[src/rtl/rx_frame_pkg.sv]
// Shared constants for the RX frame controller: state encoding, preamble bytes,
// counter and timer widths.
package rx_frame_pkg;

  localparam int LEN_W = 16;
  localparam int CNT_W = 16;
  localparam int TMR_W = 20;

  typedef logic [2:0] state_t;

  localparam state_t ST_IDLE     = 3'd0;
  localparam state_t ST_HDR_L    = 3'd1;
  localparam state_t ST_HDR_H    = 3'd2;
  localparam state_t ST_EMIT_HDR = 3'd3;
  localparam state_t ST_DATA     = 3'd4;
  localparam state_t ST_PAD      = 3'd5;

  localparam logic [7:0] PREAMBLE_A = 8'h55;
  localparam logic [7:0] PREAMBLE_B = 8'hAA;

  function automatic logic is_preamble(input logic [7:0] b);
    return (b == PREAMBLE_A) || (b == PREAMBLE_B);
  endfunction

endpackage

[src/rtl/rx_frame_ctrl_timer.sv]
// rx_byte_timer: counts idle cycles while armed; pulses o_expire on the
// TIMEOUT_CYCLES-th consecutive cycle without a byte. Used only with RX_FRAME_TIMEOUT_EN.
module rx_byte_timer
  import rx_frame_pkg::*;
#(
  parameter logic [TMR_W-1:0] TIMEOUT_CYCLES = 20'd100000
) (
  input  logic i_rx_clk,
  input  logic i_rx_rst_n,
  input  logic i_arm,
  input  logic i_clear,
  output logic o_expire
);

  logic [TMR_W-1:0] cnt_q, cnt_d;

  always_comb begin
    // NOTE: every output of this block gets a default first so no latch is inferred.
    cnt_d    = cnt_q;
    o_expire = 1'b0;
    if (!i_arm || i_clear) begin
      cnt_d = '0;
    end else if (cnt_q == TIMEOUT_CYCLES - 20'd1) begin
      o_expire = 1'b1;
      cnt_d    = '0;
    end else begin
      cnt_d = cnt_q + 20'd1;
    end
  end

  // NOTE: state registers use non-blocking assignments only; blocking belongs in always_comb.
  always_ff @(posedge i_rx_clk or negedge i_rx_rst_n) begin
    if (!i_rx_rst_n) cnt_q <= '0;
    else             cnt_q <= cnt_d;
  end

endmodule

[src/rtl/rx_frame_ctrl.sv]
// RX frame controller: detects preamble, parses a 16-bit length, re-emits header
// and payload as registered byte strobes. Optional idle timeout under RX_FRAME_TIMEOUT_EN.
module rx_frame_ctrl
  import rx_frame_pkg::*;
#(
  parameter logic [LEN_W-1:0] MAX_LEN        = 16'd1024,
  parameter logic [TMR_W-1:0] TIMEOUT_CYCLES = 20'd100000
) (
  input  logic             i_rx_clk,
  input  logic             i_rx_rst_n,
  input  logic             i_enable,
  input  logic [7:0]       i_byte,
  input  logic             i_byte_valid,
  output logic [31:0]      o_rx_data,
  output logic             o_rx_data_valid,
  output logic             o_rx_sof,
  output logic             o_busy,
  output logic [CNT_W-1:0] o_frame_cnt,
  output logic [CNT_W-1:0] o_drop_cnt
);

  state_t             state_q, state_d;
  logic [7:0]         pre_q, pre_d;
  logic [7:0]         len_l_q, len_l_d;
  logic [7:0]         len_h_q, len_h_d;
  logic [LEN_W-1:0]   rem_q, rem_d;
  logic [1:0]         idx_q, idx_d;
  logic [7:0]         skid_q, skid_d;
  logic               skid_vld_q, skid_vld_d;
  logic [7:0]         data_q, data_d;
  logic               dvalid_q, dvalid_d;
  logic               sof_q, sof_d;
  logic [CNT_W-1:0]   frame_cnt_q, frame_cnt_d;
  logic [CNT_W-1:0]   drop_cnt_q, drop_cnt_d;
  logic               drop_inc;
  logic               expire;
  logic [LEN_W-1:0]   len_full;

  assign len_full = {i_byte, len_l_q};

`ifdef RX_FRAME_TIMEOUT_EN
  logic tmr_arm;
  // Timer runs only while waiting on the sender; a pending skid byte counts as progress.
  assign tmr_arm = (state_q == ST_HDR_L) || (state_q == ST_HDR_H) ||
                   ((state_q == ST_DATA) && !skid_vld_q);

  rx_byte_timer #(.TIMEOUT_CYCLES(TIMEOUT_CYCLES)) u_timer (
    .i_rx_clk   (i_rx_clk),
    .i_rx_rst_n (i_rx_rst_n),
    .i_arm      (tmr_arm),
    .i_clear    (i_byte_valid),
    .o_expire   (expire)
  );
`else
  logic unused_timeout;
  assign unused_timeout = ^TIMEOUT_CYCLES;
  assign expire         = 1'b0;
`endif

  always_comb begin
    state_d     = state_q;
    pre_d       = pre_q;
    len_l_d     = len_l_q;
    len_h_d     = len_h_q;
    rem_d       = rem_q;
    idx_d       = idx_q;
    skid_d      = skid_q;
    skid_vld_d  = skid_vld_q;
    data_d      = 8'h00;
    dvalid_d    = 1'b0;
    sof_d       = 1'b0;
    frame_cnt_d = frame_cnt_q;
    drop_cnt_d  = drop_cnt_q;
    drop_inc    = 1'b0;

    case (state_q)
      ST_IDLE: begin
        if (i_enable && i_byte_valid && is_preamble(i_byte)) begin
          pre_d   = i_byte;
          state_d = ST_HDR_L;
        end
      end
      ST_HDR_L: begin
        if (i_byte_valid) begin
          len_l_d = i_byte;
          state_d = ST_HDR_H;
        end else if (expire) begin
          drop_inc = 1'b1;
          state_d  = ST_IDLE;
        end
      end
      ST_HDR_H: begin
        if (i_byte_valid) begin
          len_h_d = i_byte;
          rem_d   = len_full;
          if ((len_full != '0) && (len_full <= MAX_LEN)) begin
            idx_d   = 2'd0;
            state_d = ST_EMIT_HDR;
          end else begin
            drop_inc = 1'b1;
            state_d  = ST_IDLE;
          end
        end else if (expire) begin
          drop_inc = 1'b1;
          state_d  = ST_IDLE;
        end
      end
      ST_EMIT_HDR: begin
        dvalid_d = 1'b1;
        case (idx_q)
          2'd0: begin
            data_d = pre_q;
            sof_d  = 1'b1;
          end
          2'd1:    data_d = len_l_q;
          default: data_d = len_h_q;
        endcase
        idx_d = idx_q + 2'd1;
        if (idx_q == 2'd2) state_d = ST_DATA;
        // The skid holds the first byte only; it is never overwritten before it drains.
        if (i_byte_valid && !skid_vld_q) begin
          skid_d     = i_byte;
          skid_vld_d = 1'b1;
        end
      end
      ST_DATA: begin
        if (skid_vld_q) begin
          dvalid_d   = 1'b1;
          data_d     = skid_q;
          skid_vld_d = 1'b0;
          if (i_byte_valid && (rem_q != 16'd1)) begin
            skid_d     = i_byte;
            skid_vld_d = 1'b1;
          end
        end else if (i_byte_valid) begin
          dvalid_d = 1'b1;
          data_d   = i_byte;
        end else if (expire) begin
          state_d = ST_PAD;
        end
        if (dvalid_d) begin
          rem_d = rem_q - 16'd1;
          if (rem_q == 16'd1) begin
            frame_cnt_d = frame_cnt_q + 16'd1;
            skid_vld_d  = 1'b0;
            state_d     = ST_IDLE;
          end
        end
      end
      ST_PAD: begin
        dvalid_d = 1'b1;
        rem_d    = rem_q - 16'd1;
        if (rem_q == 16'd1) begin
          drop_inc = 1'b1;
          state_d  = ST_IDLE;
        end
      end
      default: state_d = ST_IDLE;
    endcase

    if (drop_inc && (drop_cnt_q != '1)) drop_cnt_d = drop_cnt_q + 16'd1;
  end

  // NOTE: the skid and header holding registers are reset too; they are single flops, not a RAM.
  always_ff @(posedge i_rx_clk or negedge i_rx_rst_n) begin
    if (!i_rx_rst_n) begin
      state_q     <= ST_IDLE;
      pre_q       <= '0;
      len_l_q     <= '0;
      len_h_q     <= '0;
      rem_q       <= '0;
      idx_q       <= '0;
      skid_q      <= '0;
      skid_vld_q  <= 1'b0;
      data_q      <= '0;
      dvalid_q    <= 1'b0;
      sof_q       <= 1'b0;
      frame_cnt_q <= '0;
      drop_cnt_q  <= '0;
    end else begin
      state_q     <= state_d;
      pre_q       <= pre_d;
      len_l_q     <= len_l_d;
      len_h_q     <= len_h_d;
      rem_q       <= rem_d;
      idx_q       <= idx_d;
      skid_q      <= skid_d;
      skid_vld_q  <= skid_vld_d;
      data_q      <= data_d;
      dvalid_q    <= dvalid_d;
      sof_q       <= sof_d;
      frame_cnt_q <= frame_cnt_d;
      drop_cnt_q  <= drop_cnt_d;
    end
  end

  assign o_rx_data       = {24'h000000, data_q};
  assign o_rx_data_valid = dvalid_q;
  assign o_rx_sof        = sof_q;
  assign o_busy          = (state_q != ST_IDLE);
  assign o_frame_cnt     = frame_cnt_q;
  assign o_drop_cnt      = drop_cnt_q;

endmodule

[config.mk]
export PLATFORM = asap7
export DESIGN_NAME = rx_frame_ctrl
export DESIGN_NICKNAME = d
export VERILOG_FILES = /design/src/rtl/rx_frame_pkg.sv /design/src/rtl/rx_frame_ctrl_timer.sv /design/src/rtl/rx_frame_ctrl.sv
export SDC_FILE = /design/constraint.sdc
export NUM_CORES = 1
export LEC_CHECK = 0
export ABC_AREA = 1
export BUFFER_PORTS_ARGS = -buffer_cell BUFx2_ASAP7_75t_R
export CELL_PAD_IN_SITES_DETAIL_PLACEMENT = 1
export CELL_PAD_IN_SITES_GLOBAL_PLACEMENT = 2
export CORE_UTILIZATION = 39
export CORNER = TC
export CTS_CLUSTER_SIZE = 24
export DETAILED_ROUTE_END_ITERATION = 8
export PLACE_DENSITY = 0.85
export SLEW_MARGIN = 20
export SYNTH_ARGS = -nofsm -noshare
export SYNTH_HDL_FRONTEND = slang
export SYNTH_SLANG_ARGS = --single-unit
[constraint.sdc]
# times in ps, capacitances in fF
create_clock -name i_rx_clk -period 320 [get_ports i_rx_clk]
set_input_delay 64 -clock i_rx_clk [delete_from_list [all_inputs] [get_ports i_rx_clk]]
set_output_delay 64 -clock i_rx_clk [all_outputs]
set_load 2 [all_outputs]
==> impl_results.md, run 1 <==
* Power Density at 16500 nW/um2
* Least-Margin Pin Slew at 119 ps
* CTS max path bufs at 2
* Clock Latency Late Sink at 69 ps
* Initial DRC Count at 90
* VDD IR max at 5.22 mV
* Effective utilization at floorplan at 39.3%
* Number of distinct library cells after synthesis at 37
* Avg Cell Area, Syn at 0.131 um2
* # nets final at 876
* Largest fanout on the critical path at 9
* DRT antenna net count at 0
* Final worst path period share at 97.2%
* GRT Util Overall at 8.27%
* Critical Path RT at 256 ps
* Ports at 79
* First-pass GRT wire length at 3190 um
* Post-Syn Area at 90.3 um2
* Post-route setup TNS at 0 ps
* Gate Count Post-Synth at 689
* Rel. slew slack at 62.8%
* Fin area at 105 um2
* Clk root buf: BUFx4
* Clock slew at reported path FFs at 33 ps
* Leading area contributor after synthesis: DFFASRHQNx1
* Most common cell in the synthesized netlist: INVx1
* DRC at 0
* Critical register-to-register path startpoint: state_q[1]
* Sink Count at 96
* Area of the die at 296 um2
* Max frequency at 3220 MHz
* Final wirelength at 1990 um
* CP Class: register to primary output
* Largest net degree at the start of global routing at 44
* Register area at 36.4 um2
* Synth Register Bits at 96
* Setup slack, reg-to-reg at 12 ps
* Cells on worst reg2reg path at 9
* Worst Setup Start Kind: register
* Site Rows at 56
* Layout cell share with drive strength beyond 1 at 21.3%
* CTS buffer count at 9
* Final setup skew at 5.71 ps
* Post-synthesis async set-or-reset flop share at 100%
* Yosys top cell area share at 40.3%
* Final setup fails at 0
* TritonCTS clock tree: done
* Synth-to-Final Area Change at 15.8%
* Status: completed
* Area of the multi-input gates at 44.7 um2
* # H-tree levels at 3
* Die X at 17.2 um
* Worst setup path endpoint: o_busy
* RSZ-0062 raised after global routing: yes
* Die height at 17.2 um
* Reg2reg end: o_drop_cnt[0]
* Hold Vio Cnt, Final at 0
* Crit end category: primary output
* Minimum period implied by the final worst setup slack at 311 ps
* Crit path from: state_q[1]
* Synth top area cells: DFFASRHQNx1, NOR2x1, NAND2x1, OAI21x1, INVx1
* Number of global-route vias before repair at 6226
* PortBufs at 54
* Routability cong. at 0.560
* Hold_ws at 12.5 ps
* Area post-placement at 101 um2
* Top post-synthesis cells by count: INVx1, DFFASRHQNx1, NOR2x1
* Vias at 6327
* FILL cells at 1531
* Sequential-to-total area share from yosys stat at 40.3%
* Primary FF master, synth: DFFASRHQNx1
* Antenna Cells at 0
* Final Power at 1.73 mW
* Dpl hpwl at 1570 um
* Overflow left after global routing at 0
* Synth warn at 1
* Vias per Instance at 6.45
* Crit path arrival time at 247 ps
* Max cap viols at 0
* Worst min-delay path class: input pin to asynchronous set/reset pin
* Slew Viols, Final at 0
* Core area at 229 um2
* Drt wl/cell at 2.03 um
* First-pass DRT Iterations at 3
* Leakage Power at 73.5 nW
==> logic make-up (layout without fill, tap and decap cells) <==
logic type             after synthesis  count (layout)  share of synthesized area, %
other                                2             120                        0.0969
flip-flops                          96              96                          40.3
AO/OA/AOI/OAI                      165             165                          20.1
buffers and inverters              161             223                          10.0
AND/OR/NAND/NOR                    240             240                          25.0
XOR/XNOR                            25              25                          4.44
==> worst max-delay path: stages, from the launching register on <==
cell and delay [ps]:
DFFASRHQNx1 66, BUFx3 29, AND3x2 41, INVx2 16, BUFx2 25
==> flip-flops by register name, summed over array words and instances, names as in the netlist <==
register,count
data_q,8
idx_q,2
len_h_q,8
len_l_q,8
o_drop_cnt,16
o_frame_cnt,16
o_rx_data_valid,1
o_rx_sof,1
pre_q,8
rem_q,16
skid_q,8
skid_vld_q,1
state_q,3
==> stage by stage <==
stage	std cells	util [%]	setup WS (ps)
after detailed placement	957	44.2	-8.00
after global placement	957	44.2	3.24
final	981	45.6	8.97
after floorplan	807	-	20.5
after CTS	980	45.5	0.215
after global routing	981	45.6	-1.62
==> placed cells by master (no fill, tap or decap), types with 3 or more instances in the layout <==
cell type | synthesis | final
TIELOx1 | 1 | 24
CKINVDCx6p67 | 0 | 3
INVx4 | 1 | 3
INVx2 | 5 | 7
NAND3x1 | 8 | 8
AOI22x1 | 3 | 3
AND2x2 | 27 | 27
AO221x1 | 4 | 4
AO22x1 | 16 | 16
AO21x1 | 54 | 54
AOI21x1 | 32 | 32
NOR3x1 | 5 | 5
OA21x2 | 6 | 6
INVx1 | 110 | 108
BUFx2 | 33 | 54
NOR2x1 | 95 | 95
BUFx4 | 0 | 9
OR3x1 | 4 | 4
XOR2x2 | 25 | 25
DFFASRHQNx1 | 96 | 96
TIEHIx1 | 1 | 96
BUFx3 | 5 | 33
AO32x1 | 5 | 5
NOR2x2 | 3 | 3
OAI21x1 | 42 | 42
AND3x1 | 17 | 15
BUFx6f | 4 | 3
NAND2x1 | 74 | 74
==> timing repair <==
action | in CTS | in global routing
gates resized for setup | 2 | 5
setup buffers | 6 | 1
hold buffers | 1 | 0
pin swaps | 1 | 1
endpoints found under the hold margin | 2 | 0
endpoints found under the setup margin | 4 | 5
==> report_power, final <==
group | internal, mW | switching [mW]
clock | 0.0667 | 0.144
combinational | 0.387 | 0.540
sequential | 0.493 | 0.0991
total | 0.946 | 0.782
==> per-layer routing <==
metal,vias up,wire length (um),global-route usage [%]
M7,-,0,0
M2,3621,752,18.2
M5,0,51,1.89
M3,271,1060,18.1
M4,57,127,1.83
M6,0,0,0
M1,2378,-,-
==> how the worst min path moves through the flow <==
| stage | start | endpoint | slack [ps] | cells past startpoint |
|---|---|---|---|---|
| 6_report | i_rx_rst_n | o_frame_cnt[9] | 13 | 2 |
| 3_5_place_dp | rem_q[8] | rem_q[8] | 57 | 1 |
| 5_1_grt | i_rx_rst_n | o_frame_cnt[9] | 8 | 2 |
| 3_3_place_gp | rem_q[8] | rem_q[8] | 56 | 1 |
| 2_1_floorplan | i_rx_rst_n | data_q[0] | 43 | 0 |
| 4_1_cts | i_rx_rst_n | o_frame_cnt[9] | 14 | 2 |
==> area by class of cell <==
cell class,count,area share (%)
tie cells,120,5.02
well taps,112,3.12
flip-flops and latches,96,34.8
inverters,117,5.06
clock buffers,9,0.879
multi-input cells,430,42.8
repair buffers,90,6.95
clock inverters,7,1.35
Note: power is estimated with default switching activity, not from simulation.
==> run 2, diff against run 1 <==
Settings changed: CORE_ASPECT_RATIO set to 1.2.
==> run 2 against run 1 <==
Against the previous run: first-iteration DRC count is 18% lower; worst setup slack worse by 2.2 ps; via count is 1.3% lower; cell area is 0.70% higher; final cell count is 1.6% higher; count of clock-buffer cells in the layout is 2 higher; register-to-register slack worse by 3 ps; core utilization is 0.67 points higher; non-clock buffer count is 6 higher; critical path type unchanged; largest cell class unchanged.
==> impl_results.md, run 2 (synthesis results as in run 1) <==
* Status: completed
* Vias at 6244 (-1.3%)
* Worst Setup Start Kind: register
* Delay-heaviest family, CP: buffers and inverters
* Max stage delay cell, worst path: DFFASRHQNx1
* Effective utilization at floorplan at 39.6% (+0.30 points)
* Crit path from: state_q[1]
* FILL cells at 1596 (+4.2%)
* CP Class: register to primary output
* Sink Count at 96 (unchanged)
* Sw frac at 44.3% (-0.98 points)
* Minimum period implied by the final worst setup slack at 313 ps (+2.22 ps)
* DRC at 0 (unchanged)
* # H-tree levels at 3 (unchanged)
* Largest fanout on the critical path at 9 (unchanged)
* Crit path arrival time at 249 ps (+2 ps)
* Die height at 18.7 um (+8.4%)
* Core area at 228 um2 (-0.76%)
* Max frequency at 3190 MHz (-0.71%)
* DRT antenna net count at 0 (unchanged)
* TritonCTS clock tree: done
* Initial DRC Count at 74 (-18%)
* Clock power frac at 12.7% (+0.5 points)
* Ports at 79 (unchanged)
* Max cap viols at 0 (unchanged)
* Hold_ws at 3.85 ps (-8.69 ps)
* Clock slew at reported path FFs at 31 ps (-2 ps)
* Dpl hpwl at 1570 um (-0.27%)
* First-pass DRT Iterations at 3 (unchanged)
* CTS buffer count at 9 (unchanged)
* Flop pwr share at 34.0% (-0.2 points)
* Hold Vio Cnt, Final at 0 (unchanged)
* Combinational share of power at 53.2% (-0.4 points)
* Antenna Cells at 0 (unchanged)
* RSZ-0062 raised after global routing: yes
* PortBufs at 54 (unchanged)
* CP cell instances: BUFx3 > AND3x2 > INVx1 > BUFx2
* Util after Layout at 46.2% (+0.67 points)
* Final wirelength at 1970 um (-1.2%)
* Overflow left after global routing at 0 (unchanged)
* Rel. slew slack at 65.9% (+3.1 points)
* Clock Latency Late Sink at 68 ps (about the same)
* Internal power at 0.969 mW (+2.4%)
* Crit end category: primary output
* Leakage Power at 75.0 nW (+2.1%)
* # nets final at 882 (+0.68%)
* Commonest non-fill, non-tap cell in the layout: INVx1
* Area of the die at 297 um2 (about the same)
* Largest net degree at the start of global routing at 38 (-14%)
* Commonest non-fill, non-tap cells in the layout: INVx1, DFFASRHQNx1, TIEHIx1
* Critical register-to-register path startpoint: state_q[1]
* Sw Pwr at 0.770 mW (-1.6%)
* VDD IR max at 4.51 mV (-14%)
* Final worst path period share at 97.9% (+0.69 points)
* CTS max path bufs at 2 (unchanged)
* Power Density at 16500 nW/um2 (about the same)
* Fin area at 105 um2 (+0.70%)
* Layout cell share with drive strength beyond 1 at 21.5% (+0.20 points)
* First-pass GRT wire length at 3140 um (-1.3%)
* GRT Util Overall at 8.33% (+0.055 points)
* Area post-placement at 102 um2 (+0.78%)
* Routability cong. at 0.582 (+3.8%)
* Worst min-delay path class: input pin to asynchronous set/reset pin
* Die X at 15.9 um (-7.7%)
* Slew Viols, Final at 0 (unchanged)
* Final setup skew at 5.21 ps (-0.495 ps)
* Drt wl/cell at 1.97 um (-2.7%)
* Least-Margin Pin Slew at 109 ps (-9.99 ps)
* Critical Path RT at 256 ps (about the same)
* CP Buf/Inv Count at 3 (unchanged)
* Delay of the slowest cell on the worst path at 66 ps (about the same)
* Vias per Instance at 6.26 (-2.9%)
* Clk root buf: BUFx4
* Synth-to-Final Area Change at 16.6%
* Number of global-route vias before repair at 6395 (+2.7%)
* Site Rows at 61 (+8.9%)
* Final setup fails at 0 (unchanged)
==> run 2: final timing paths <==
path / endpoint / slack, ps / depth (start not counted)
min in group i_rx_clk: len_h_q[4] / 19 / 2
setup reg to reg: o_drop_cnt[9] / 9 / 10
hold / removal: o_frame_cnt[8] / 4 / 1
setup / recovery: o_busy / 7 / 4
max in group asynchronous: len_l_q[0] / 221 / 2
hold reg to reg: rem_q[8] / 56 / 1
==> run 2: power by group through the flow <==
stage / combinational [mW] / sequential (mW) / clock (mW)
6_report: 0.926 / 0.592 / 0.221
5_1_grt: 0.978 / 0.601 / 0.234
4_1_cts: 0.926 / 0.593 / 0.224
3_5_place_dp: 0.919 / 0.605 / 0
3_3_place_gp: 0.902 / 0.602 / 0
2_1_floorplan: 0.762 / 0.594 / 0
==> run 2: through the flow <==
| step | total power [mW] | setup WS, ps | TNS [ps] | instances |
|---|---|---|---|---|
| floorplan | 1.36 | 20.5 | 0 | 807 |
| global placement | 1.50 | 6.41 | 0 | 972 |
| detailed placement | 1.52 | 0.851 | 0 | 972 |
| CTS | 1.74 | 5.31 | 0 | 989 |
| global route | 1.81 | -2.99 | -3.58 | 997 |
| finish | 1.74 | 6.75 | 0 | 997 |
==> run 2: worst reg2reg max path, delay by kind of cell, from the launching register on <==
kind | cells | stage delay (ps)
flip-flops | 1 | 68
buffers and inverters | 4 | 88
AND/OR/NAND/NOR | 4 | 106
AO/OA/AOI/OAI | 2 | 47
==> run 2: what timing repair did <==
item	4_1_cts	5_1_grt
setup endpoints to repair	1	11
gates resized for setup	1	0
setup buffers	1	8
endpoints found under the hold margin	0	0
hold buffers	0	0
pin swaps	0	2
==> run 2: metal layers <==
layer	wire, um	GRT usage [%]
M7	0	0
M6	0	0
M5	53	2.22
M4	126	1.82
M3	1060	18.7
M2	724	17.6
==> run 2: layout make-up <==
class / instances / area, um2 / share of cell area (%)
Tap cell: 122 / 3.56 / 3.38
Timing Repair Buffer: 96 / 7.80 / 7.41
Clock inverter: 5 / 0.948 / 0.900
Tie cell: 120 / 5.25 / 4.99
Inverter: 117 / 5.26 / 5.00
Multi-Input combinational cell: 430 / 44.7 / 42.5
Sequential cell: 96 / 36.4 / 34.6
Clock buffer: 11 / 1.33 / 1.26
==> run 3, diff against run 2 <==
Settings changed: CORE_ASPECT_RATIO 1.2 to 1.4.
==> run 3 against run 2 <==
Against the previous run: global-route usage increased by 0.17 points; clock power decreased by 7%; maximum frequency rose by 0.98%; sequential share of layout area rose by 0.13 points; sequential cell count stayed put; combinational power increased by 1%; register-to-register slack gained 3 ps; non-clock buffer count down 3; sequential power barely moved; count of clock-buffer cells in the layout grew 3; hold slack gained 1.6 ps; largest power group unchanged.
==> impl_results.md, run 3 (synthesis results as in run 1) <==
* Status: completed
* Initial DRC Count at 197 (+170%)
* M4 Track Usage GR at 1.72% (-0.11 points)
* Drt wl/cell at 2.00 um (+1.6%)
* Hold Vio Cnt, Final at 0 (unchanged)
* Crit end category: primary output
* Die height at 20 um (+7.2%)
* Critical Path RT at 256 ps (about the same)
* TritonCTS clock tree: done
* PortBufs at 54 (unchanged)
* # nets final at 879 (-0.34%)
* RSZ-0062 raised after global routing: no
* Commonest non-fill, non-tap cells in the layout: INVx1, DFFASRHQNx1, TIEHIx1
* Max frequency at 3220 MHz (+0.98%)
* GRT Util Overall at 8.50% (+0.17 points)
* Dpl hpwl at 1590 um (+1.5%)
* Site Rows at 66 (+8.2%)
* Clock Latency Late Sink at 69 ps (about the same)
* Die X at 14.9 um (-6.5%)
* Rel. slew slack at 54.7% (-11 points)
* Max cap viols at 0 (unchanged)
* Worst min-delay path class: input pin to asynchronous set/reset pin
* First-pass GRT wire length at 3220 um (+2.4%)
* Delay of the slowest cell on the worst path at 85 ps (+19 ps)
* M3 track demand over resource at 20.0% (+1.3 points)
* CP cell instances: AND3x2 > INVx1 > BUFx2
* Slew Viols, Final at 0 (unchanged)
* Max stage delay cell, worst path: DFFASRHQNx1
* Ports at 79 (unchanged)
* CP Class: register to primary output
* Effective utilization at floorplan at 39.6% (-0.066 points)
* Vias at 6250 (+0.096%)
* VDD IR max at 3.56 mV (-21%)
* Leakage Power at 74.2 nW (-0.98%)
* Final setup fails at 0 (unchanged)
* Routability cong. at 0.577 (-0.74%)
* Final worst path period share at 96.9% (-0.95 points)
* FILL cells at 1553 (-2.7%)
* Largest net degree at the start of global routing at 41 (+7.9%)
* Final wirelength at 2010 um (+2.3%)
* First-pass DRT Iterations at 4 (+1)
* Least-Margin Pin Slew at 145 ps (+36.0 ps)
* Vias per Instance at 6.23 (-0.60%)
* CTS max path bufs at 2 (unchanged)
* Crit path arrival time at 246 ps (-3 ps)
* Synth-to-Final Area Change at 16.2%
* DRT antenna net count at 0 (unchanged)
* Sink Count at 96 (unchanged)
* Final setup skew at 5.66 ps (+0.447 ps)
* Clk root buf: BUFx4
* Antenna Cells at 0 (unchanged)
* Layout cell share with drive strength beyond 1 at 21.3% (-0.16 points)
* CTS buffer count at 9 (unchanged)
* Grt peak-use layer: M3
* Commonest non-fill, non-tap cell in the layout: INVx1
* Area of the die at 297 um2 (+0.21%)
* Overflow left after global routing at 0 (unchanged)
* # H-tree levels at 3 (unchanged)
* Largest fanout on the critical path at 6 (-3)
* Area of the multi-input gates at 44.7 um2 (about the same)
* M2 Track Usage GR at 16.6% (-1.0 points)
* Number of global-route vias before repair at 6401 (+0.094%)
* # hold bufs at CTS at 0 (unchanged)
* Worst Setup Start Kind: register
* Clock slew at reported path FFs at 28 ps (-3 ps)
* Minimum period implied by the final worst setup slack at 310 ps (-3.05 ps)
* Core area at 228 um2 (+0.17%)
* Register area at 36.4 um2 (unchanged)
* DRC at 0 (unchanged)
* Final Power at 1.74 mW (-0.20%)
* Power Density at 16600 nW/um2 (+0.17%)
* Post-route setup TNS at 0 ps (unchanged)
-- run 3: worst max-delay path, delay by kind of cell, from the launching register on --
kind	cells	cell delay, ps
simple gates	1	44
buf+inv	2	46
flops	1	85
-- run 3: worst paths after layout --
| path | endpoint | from | slack [ps] | cells after the start |
|---|---|---|---|---|
| setup / recovery | o_busy | state_q[2] | 10 | 3 |
| hold / removal | o_drop_cnt[10] | i_rx_rst_n | 5 | 1 |
| setup reg to reg | o_drop_cnt[13] | rem_q[5] | 12 | 9 |
| hold reg to reg | pre_q[3] | pre_q[3] | 56 | 1 |
| max in group asynchronous | rem_q[13] | i_rx_rst_n | 214 | 2 |
| min in group i_rx_clk | len_h_q[4] | i_byte[4] | 19 | 2 |
-- run 3: layer usage --
| layer | share of wire, % | up-vias | routed length [um] |
|---|---|---|---|
| M5 | 2.8 | 2 | 56 |
| M7 | 0 | - | 0 |
| M1 | - | 2384 | - |
| M4 | 4.5 | 65 | 90 |
| M6 | 0 | 0 | 0 |
| M3 | 57 | 253 | 1160 |
| M2 | 35 | 3546 | 709 |
-- run 3: power breakdown --
| part | internal, mW | switching, mW |
|---|---|---|
| clock | 0.0859 | 0.119 |
| sequential | 0.494 | 0.0987 |
| combinational | 0.394 | 0.544 |
-- run 3: metrics by stage --
| stage | setup WS (ps) | hold slack (ps) | area, um2 | cells | utilization [%] |
|---|---|---|---|---|---|
| 6_report | 9.80 | 5.42 | 105 | 1004 | 46.0 |
| 5_1_grt | 0.0720 | 2.46 | 105 | 1004 | 46.0 |
| 4_1_cts | 1.92 | 7.84 | 104 | 997 | 45.7 |
| 3_5_place_dp | 3.82 | 57.4 | 102 | 978 | 44.8 |
| 3_3_place_gp | 7.77 | 56.3 | 102 | 978 | 44.8 |
| 2_1_floorplan | 20.5 | 42.8 | 95.4 | 807 | - |
-- run 3: layout make-up --
class | count | share of cell area, %
multi-input cells | 430 | 42.7
flip-flops and latches | 96 | 34.7
repair buffers | 93 | 7.35
inverters | 117 | 5.02
tie cells | 120 | 5.00
well taps | 132 | 3.67
clock buffers | 14 | 1.45
clock inverters | 2 | 0.139
-- run 3: what timing repair did --
action,CTS,global route
setup buffers,3,7
gates cloned,0,0
endpoints found under the setup margin,1,7
gates resized for setup,0,2
pin swaps,0,1
